==> src/rtl/instr_loader_if.sv <==
// instr_loader_if: byte-stream input and instruction-memory write bus of the
// program loader.
//   i_rx_data/i_rx_done : received byte and its one-cycle valid strobe
//   i_clear             : return to IDLE (abort or reload)
//   o_mem_wr_en/addr/data : one-cycle instruction-memory write
//   o_load_done/o_error : status levels
//   o_word_count        : words written, including the halt word
// Modports: slave = loader view, master = byte source / memory / host view.
interface instr_loader_if #(
  parameter int unsigned N_BITS = 32,
  parameter int unsigned N_ADDR = 8
);
  logic [7:0]        i_rx_data;
  logic              i_rx_done;
  logic              i_clear;
  logic              o_mem_wr_en;
  logic [N_ADDR-1:0] o_mem_addr;
  logic [N_BITS-1:0] o_mem_data;
  logic              o_load_done;
  logic              o_error;
  logic [N_ADDR:0]   o_word_count;

  modport slave (
    input  i_rx_data, i_rx_done, i_clear,
    output o_mem_wr_en, o_mem_addr, o_mem_data, o_load_done, o_error, o_word_count
  );

  modport master (
    output i_rx_data, i_rx_done, i_clear,
    input  o_mem_wr_en, o_mem_addr, o_mem_data, o_load_done, o_error, o_word_count
  );
endinterface

==> src/rtl/instr_loader.sv <==
// instr_loader: packs a received byte stream (MSB first) into 32-bit
// instructions and writes them to consecutive instruction-memory words.
// Loading stops after the halt word (opcode HALT_OP) is written; o_load_done
// then stays high until i_clear. Writing a non-halt word to the last address
// flags o_error instead (address does not wrap).
// Ports: i_clk, i_reset (async, active-high), bus (instr_loader_if.slave).
// Optional: define INSTR_LOADER_CHECKSUM_EN to require one trailing byte equal
// to the XOR of all program bytes before o_load_done is raised.
module instr_loader #(
  parameter int unsigned            N_BITS    = 32,
  parameter int unsigned            N_BITS_OP = 6,
  parameter int unsigned            N_ADDR    = 8,
  parameter logic [N_BITS_OP-1:0]   HALT_OP   = '1
) (
  input  logic            i_clk,
  input  logic            i_reset,
  instr_loader_if.slave   bus
);

`ifdef INSTR_LOADER_CHECKSUM_EN
  typedef enum logic [2:0] {ST_IDLE, ST_LOAD, ST_DONE, ST_ERROR, ST_CHECK} state_t;
`else
  typedef enum logic [2:0] {ST_IDLE, ST_LOAD, ST_DONE, ST_ERROR} state_t;
`endif

  state_t            state_q, state_d;
  logic [1:0]        byte_idx_q, byte_idx_d;
  logic [N_BITS-1:0] word_q, word_d;
  logic [N_ADDR-1:0] addr_q, addr_d;
  logic [N_ADDR:0]   word_count_q, word_count_d;
  logic              mem_wr_en_q, mem_wr_en_d;
  logic [N_ADDR-1:0] mem_addr_q, mem_addr_d;
  logic [N_BITS-1:0] mem_data_q, mem_data_d;
`ifdef INSTR_LOADER_CHECKSUM_EN
  logic [7:0]        csum_q, csum_d;
`endif

  logic              accept;
  logic [N_BITS-1:0] word_next;
  logic              wr_is_halt;

  always_ff @(posedge i_clk or posedge i_reset) begin
    if (i_reset) begin
      state_q      <= ST_IDLE;
      byte_idx_q   <= '0;
      word_q       <= '0;
      addr_q       <= '0;
      word_count_q <= '0;
      mem_wr_en_q  <= 1'b0;
      mem_addr_q   <= '0;
      mem_data_q   <= '0;
`ifdef INSTR_LOADER_CHECKSUM_EN
      csum_q       <= '0;
`endif
    end else begin
      state_q      <= state_d;
      byte_idx_q   <= byte_idx_d;
      word_q       <= word_d;
      addr_q       <= addr_d;
      word_count_q <= word_count_d;
      mem_wr_en_q  <= mem_wr_en_d;
      mem_addr_q   <= mem_addr_d;
      mem_data_q   <= mem_data_d;
`ifdef INSTR_LOADER_CHECKSUM_EN
      csum_q       <= csum_d;
`endif
    end
  end

  always_comb begin
    state_d      = state_q;
    byte_idx_d   = byte_idx_q;
    word_d       = word_q;
    addr_d       = addr_q;
    word_count_d = word_count_q;
    mem_wr_en_d  = 1'b0;
    mem_addr_d   = mem_addr_q;
    mem_data_d   = mem_data_q;
`ifdef INSTR_LOADER_CHECKSUM_EN
    csum_d       = csum_q;
`endif
    accept       = 1'b0;

    word_next = word_q;
    word_next[(N_BITS-1) - 8*int'(byte_idx_q) -: 8] = bus.i_rx_data;

    wr_is_halt = (mem_data_q[N_BITS-1 -: N_BITS_OP] == HALT_OP);

    case (state_q)
      ST_IDLE: begin
        if (bus.i_rx_done) begin
          accept  = 1'b1;
          state_d = ST_LOAD;
        end
      end
      ST_LOAD: begin
        // The halt/overflow decision is taken during the write cycle, so the
        // status state appears one cycle after the write; a byte arriving in
        // that cycle is only kept when loading continues.
        if (mem_wr_en_q && wr_is_halt) begin
`ifdef INSTR_LOADER_CHECKSUM_EN
          if (bus.i_rx_done) begin
            state_d = (bus.i_rx_data == csum_q) ? ST_DONE : ST_ERROR;
          end else begin
            state_d = ST_CHECK;
          end
`else
          state_d = ST_DONE;
`endif
        end else if (mem_wr_en_q && (mem_addr_q == '1)) begin
          state_d = ST_ERROR;
        end else if (bus.i_rx_done) begin
          accept = 1'b1;
        end
      end
`ifdef INSTR_LOADER_CHECKSUM_EN
      ST_CHECK: begin
        if (bus.i_rx_done) begin
          state_d = (bus.i_rx_data == csum_q) ? ST_DONE : ST_ERROR;
        end
      end
`endif
      default: begin
      end
    endcase

    if (accept) begin
      word_d = word_next;
`ifdef INSTR_LOADER_CHECKSUM_EN
      csum_d = csum_q ^ bus.i_rx_data;
`endif
      if (byte_idx_q == 2'd3) begin
        byte_idx_d   = '0;
        mem_wr_en_d  = 1'b1;
        mem_addr_d   = addr_q;
        mem_data_d   = word_next;
        // Saturate at the last word; the overflow check uses mem_addr_q.
        addr_d       = (addr_q == '1) ? addr_q : addr_q + 1'b1;
        word_count_d = word_count_q + 1'b1;
      end else begin
        byte_idx_d = byte_idx_q + 2'd1;
      end
    end

    // Clear has priority over any byte received in the same cycle.
    if (bus.i_clear) begin
      state_d      = ST_IDLE;
      byte_idx_d   = '0;
      word_d       = '0;
      addr_d       = '0;
      word_count_d = '0;
      mem_wr_en_d  = 1'b0;
      mem_addr_d   = '0;
      mem_data_d   = '0;
`ifdef INSTR_LOADER_CHECKSUM_EN
      csum_d       = '0;
`endif
    end
  end

  assign bus.o_mem_wr_en  = mem_wr_en_q;
  assign bus.o_mem_addr   = mem_addr_q;
  assign bus.o_mem_data   = mem_data_q;
  assign bus.o_load_done  = (state_q == ST_DONE);
  assign bus.o_error      = (state_q == ST_ERROR);
  assign bus.o_word_count = word_count_q;

endmodule

==> src/flat_wrapper.sv <==
// flat-port wrapper written by rule: the top's interface ports become plain ports
module instr_loader_flat 
#(
  parameter int unsigned            N_BITS    = 32,
  parameter int unsigned            N_BITS_OP = 6,
  parameter int unsigned            N_ADDR    = 8,
  parameter logic [N_BITS_OP-1:0]   HALT_OP   = '1
)
  (i_clk, i_reset, bus_i_rx_data, bus_i_rx_done, bus_i_clear, bus_o_mem_wr_en, bus_o_mem_addr, bus_o_mem_data, bus_o_load_done, bus_o_error, bus_o_word_count);
  instr_loader_if #(.N_BITS(N_BITS), .N_ADDR(N_ADDR)) bus_i ();
  input  logic i_clk;
  input  logic i_reset;
  input wire logic [$bits(bus_i.i_rx_data)-1:0] bus_i_rx_data;
  input wire logic [$bits(bus_i.i_rx_done)-1:0] bus_i_rx_done;
  input wire logic [$bits(bus_i.i_clear)-1:0] bus_i_clear;
  output wire logic [$bits(bus_i.o_mem_wr_en)-1:0] bus_o_mem_wr_en;
  output wire logic [$bits(bus_i.o_mem_addr)-1:0] bus_o_mem_addr;
  output wire logic [$bits(bus_i.o_mem_data)-1:0] bus_o_mem_data;
  output wire logic [$bits(bus_i.o_load_done)-1:0] bus_o_load_done;
  output wire logic [$bits(bus_i.o_error)-1:0] bus_o_error;
  output wire logic [$bits(bus_i.o_word_count)-1:0] bus_o_word_count;
  assign bus_i.i_rx_data = bus_i_rx_data;
  assign bus_i.i_rx_done = bus_i_rx_done;
  assign bus_i.i_clear = bus_i_clear;
  assign bus_o_mem_wr_en = bus_i.o_mem_wr_en;
  assign bus_o_mem_addr = bus_i.o_mem_addr;
  assign bus_o_mem_data = bus_i.o_mem_data;
  assign bus_o_load_done = bus_i.o_load_done;
  assign bus_o_error = bus_i.o_error;
  assign bus_o_word_count = bus_i.o_word_count;
  instr_loader #(.N_BITS(N_BITS), .N_BITS_OP(N_BITS_OP), .N_ADDR(N_ADDR), .HALT_OP(HALT_OP)) u_core (.i_clk(i_clk), .i_reset(i_reset), .bus(bus_i));
endmodule
==> config.mk <==
export PLATFORM = asap7
export DESIGN_NAME = instr_loader_flat
export DESIGN_NICKNAME = d
export VERILOG_FILES = /design/src/rtl/instr_loader_if.sv /design/src/rtl/instr_loader.sv /design/src/flat_wrapper.sv
export SDC_FILE = /design/constraint.sdc
export NUM_CORES = 1
export LEC_CHECK = 0
export BUFFER_PORTS_ARGS = -buffer_cell BUFx2_ASAP7_75t_R
export CAP_MARGIN = 10
export CORE_ASPECT_RATIO = 2
export CORE_MARGIN = 1
export CORE_UTILIZATION = 40
export CORNER = BC
export DETAILED_ROUTE_END_ITERATION = 8
export GPL_ROUTABILITY_DRIVEN = 1
export SLEW_MARGIN = 20
export SYNTH_ARGS = -nofsm -noshare
export SYNTH_HDL_FRONTEND = slang
export SYNTH_SLANG_ARGS = --single-unit
==> constraint.sdc <==
# times in ps, capacitances in fF
create_clock -name i_clk -period 280 [get_ports i_clk]
set_input_delay 14 -clock i_clk [delete_from_list [all_inputs] [get_ports i_clk]]
set_output_delay 14 -clock i_clk [all_outputs]
set_load 2 [all_outputs]
[Yosys cells after proc, flatten, opt, wreduce, memory -nomap -nowiden]
Index checks and enable logic that the tools add are counted.
Storage, ports and cells
  register bits after elaboration: 95
  latch bits: 0
  bits in writable memories: 0
  memory bits (read-only): 0
  bits of input ports: 12
  output and inout bits: 52
  logic and storage cells: 65
  memories kept: 0
Cells by class
  $add $sub $neg: 5
  multiply operators: 0
  divide/modulo/power cells: 0
  magnitude comparators: 0
  equality and inequality tests: 10
  shifts and indexed selects: 2
  multiplexer cells: 31
  bitwise operators: 0
  reduce and logical (&&, ||, !) cells: 9
Operator list (count)
  $mux W32: 5
  $mux W8: 7
  $shift A8 B34 Y39 const A: 1
  $shiftx A8 B34 Y39: 1
  $neg A32 Y34: 1
  $bwmux W32: 1
  $mux W9: 3
  $eq A8 B8 Y1 const B: 2
  $mux W3: 4
  $add A9 B1 Y9 const B: 1
  $add A8 B1 Y8 const B: 1
  $eq A3 B2 Y1 const B: 2
  $eq A6 B6 Y1 const B: 1
  $mux W1: 6
  $mux W2: 3
  $pmux W3 S2: 1
  $reduce_and A3 Y1: 2
  $sub A5 B5 Y6 const A: 1
  $ne A4 B2 Y1 const B: 1
  $reduce_bool A2 Y1: 2
  $eq A3 B1 Y1 const B: 1
  $logic_not A3 Y1: 1
  $ne A3 B3 Y1 const B: 1
  $reduce_bool A3 Y1: 1
  other kinds (6): 7

[Depth between registers and ports, before layout]
  depth in word-level cells: 7
  mapped depth: 7

[Worst setup path before layout]
OpenSTA, ideal clock, no wires.
  path type: register to register
  from: reg u_core.mem_addr_q[4], in the netlist u_core.bus.o_mem_addr[4]
  to: reg u_core.word_q[19]
  setup time: 14.8 ps
  data arrival time: 201.7 ps
  path slack: 63.5 ps
  stages on the path, launching flop included: 7
  buffers on the path: 1
  period minus slack after synthesis: 216.5 ps
  path through: DFFASRHQNx1 OR4x1 OR4x2 AO32x1 BUFx3 NAND2x1 OA211x2
On the way
  cells in the longest elaborated chain, start to end: 6
RTL lines
  from (decl): line instr_loader.sv:32  | logic [N_ADDR-1:0] mem_addr_q, mem_addr_d;
  from (signal assigned): line instr_loader.sv:62  | mem_addr_q <= mem_addr_d;
  $eq A8 B8 Y1: line instr_loader.sv:110  | end else if (mem_wr_en_q && (mem_addr_q == '1)) begin
  $logic_and A1 B1 Y1: line instr_loader.sv:110
  $mux W1: line instr_loader.sv:110
  $mux W1: line instr_loader.sv:100  | if (mem_wr_en_q && wr_is_halt) begin
  $pmux W1 S2: line instr_loader.sv:89  | case (state_q)
  $reduce_bool A2 Y1 (no line)
  to (signal assigned): line instr_loader.sv:58  | word_q <= word_d;
  to (decl): line instr_loader.sv:28  | logic [N_BITS-1:0] word_q, word_d;
No other way between the ends.
A chain may end at the register's enable or synchronous reset.

[Final worst setup path]
  from: reg u_core.mem_addr_q[3], in the netlist u_core.bus.o_mem_addr[3]
  to: reg u_core.word_q[19]
Same word-level chain as after synthesis.

==> qor.csv <==
metric;value;unit
yosys warns;1;
Cell variety after synth;30;
RSZ-0062 raised after global routing;false;
Synth Register Bits;86;
Lkg Pwr;33.2;nW
CTS Buffer Depth;2;
FF-to-FF Start;u_core.bus.o_mem_addr[3];
fillcell total;864;
VDD IR max;0.00260;V
maxcap violations;0;
vias per cell;6.17;
total core area;154;µm²
area occupied by multi-input gates;25.0;µm²
R2R Path End;u_core.word_q[19];
Sequential cell area;32.6;µm²
Initial Utilization;40.8;%
fin util;49.5;%
crit path to;u_core.word_q[19];
I/O Buffers;63;
syn_area_per_cell;0.146;µm²
FP Rows;65;
Setup WS post-layout;34.7;ps
DP Wirelength;1.01;mm
length of routed wiring on M2;402;µm
Vias;4434;
R2R depth;6;
fraction of layout cells with a size suffix above 1;25.8;%
P&R area growth vs syn;21.4;%
flop-to-flop setup slack;35;ps
Post-synth top flop;DFFASRHQNx1;
pin count of the biggest net entering global routing;59;
final slew viol count;0;
setup TNS;0;ps
ant diodes;0;
1st-iter DRT viols;49;
Post-CTS Repair Setup Buffers;0;
commonest cells after routing, fill and taps aside;86 x DFFASRHQNx1, 86 x TIEHIx1, 79 x BUFx2;
worst slew pin tran;128;ps
DR WL M3;807;µm
Netlist Area Pre-Place;63.0;µm²
ys async rst share;100;%
Crit path required time;324;ps
Worst-path clk slew;18;ps
RePlAce Congestion;0.519;
Pre-antenna DRT Iters;3;
Routed WL;1.34;mm
# setup viols final;0;
Final nets;597;
TritonCTS Buffers;9;
Peak Freq;4.08;GHz
outcome;complete, no violations;
Tmin final;245;ps
CP endpoint kind;register;
Die Y;19.8;µm
power density over the cells;9330;mW/mm²
Final Hold Fails;0;
# clock sinks;86;
Die W;10.9;µm
CP max FO;23;
Power Total;0.713;mW
Setup WS pre-CTS;41.6;ps
CTS tree;done;
CP arrival;289;ps
first-pass GRT wire length;2.11;mm
Worst-Skew Late Latency;48;ps
clk_skew;2.94;ps
grt ovf;0;
Clock H-tree levels;3;
critical path class;reg2reg;
DR WL/cell;1.86;µm
Die ar.;215;µm²
CP startpoint kind;register;
DRC;0;
Top Ports;64;
Clock Tree Root;BUFx4;
crit path from;u_core.bus.o_mem_addr[3];
crit share post-route;87.6;%
sequential area share after synthesis;51.7;%
post-synthesis cell count;431;
Total GRT Usage;7.78;%
vias in the first global route;4238;
DRT antenna net count;0;
Hold Path Class;in2async;
worst relative slew slack;60.1;%
M4 WL;69;µm
-- repair_timing --
item / in CTS / in global routing
hold buffers: 14 / 1
resized for setup: 0 / 0
endpoints found under the setup margin: 0 / 0
hold endpoints to repair: 40 / 1
-- cells by family after synthesis --
kind of cell / count (synthesis) / share of synthesized area [%]
other: 1 / 0.0694
flip-flops: 86 / 51.7
AO/OA/AOI/OAI: 100 / 17.4
XOR/XNOR: 1 / 0.255
buffers and inverters: 98 / 8.58
AND/OR/NAND/NOR: 145 / 22.0
-- synthesized netlist by cell type, types with 10 or more instances --
cell type	instances	area (µm²)
AO21x1	34	2.97
NOR2x1	33	2.89
AND3x1	29	2.54
INVx1	65	2.84
OR5x1	26	3.03
OR3x1	10	0.875
DFFASRHQNx1	86	32.6
OAI21x1	34	3.97
AND2x2	22	1.92
BUFx2	27	1.97
OR4x1	11	1.12
-- stage by stage --
step,hold slack (ps),area [µm²],cells
after floorplan,22.3,66.7,516
after global placement,36.3,73.8,689
after detailed placement,35.4,73.8,689
after CTS,0.936,76.4,718
after global routing,2.34,76.5,719
final,2.55,76.5,719
-- critical path: stages (launching register included) --
cell and delay, ps:
DFFASRHQNx1 50, OR4x1 29, OR4x2 41, AO32x1 38
BUFx3 31, AO21x1 21, OA211x2 25
-- sequential cells by signal (all words and copies together) (netlist names) --
name	flops
u_core.byte_idx_q	2
u_core.addr_q	8
u_core.state_q	2
u_core.word_q	24
u_core.bus.o_mem_data	32
u_core.bus.o_word_count	9
u_core.bus.o_mem_addr	8
u_core.bus.o_mem_wr_en	1
-- power by group --
group | internal, mW | switching, mW
clock network | 0.119 | 0.154
logic | 0.0445 | 0.0915
registers | 0.287 | 0.0174
total | 0.451 | 0.263
-- final cells by class --
cell class	count	area share (%)
flip-flops and latches	86	42.6
well taps	130	4.96
tie cells	86	4.92
clock inverters	3	0.305
clock buffers	12	1.75
inverters	66	3.87
multi-input cells	246	32.6
repair buffers	90	8.96
-- metal layers --
metal  vias to the layer above  GRT usage (%)  part of all wire [%]
M7                           -              0                     0
M6                           0              0                     0
M5                           0           3.04                   4.2
M4                          55           1.79                   5.2
M3                         196           19.3                    60
M2                        2489           13.2                    30
M1                        1694              -                     -
-- worst min path at each step --
stage               slack (ps)                       end        startpoint  depth (start not counted)
floorplan                   22  u_core.bus.o_mem_data[1]  bus_i_rx_data[1]                          3
global placement            36    u_core.bus.o_mem_wr_en           i_reset                          2
detailed placement          35    u_core.bus.o_mem_wr_en           i_reset                          2
CTS                        0.9         u_core.word_q[19]  bus_i_rx_data[3]                          3
global route                 2         u_core.state_q[0]     bus_i_rx_done                          3
finish                       3    u_core.bus.o_mem_wr_en           i_reset                          4
Note: power is estimated with default switching activity, not from simulation.
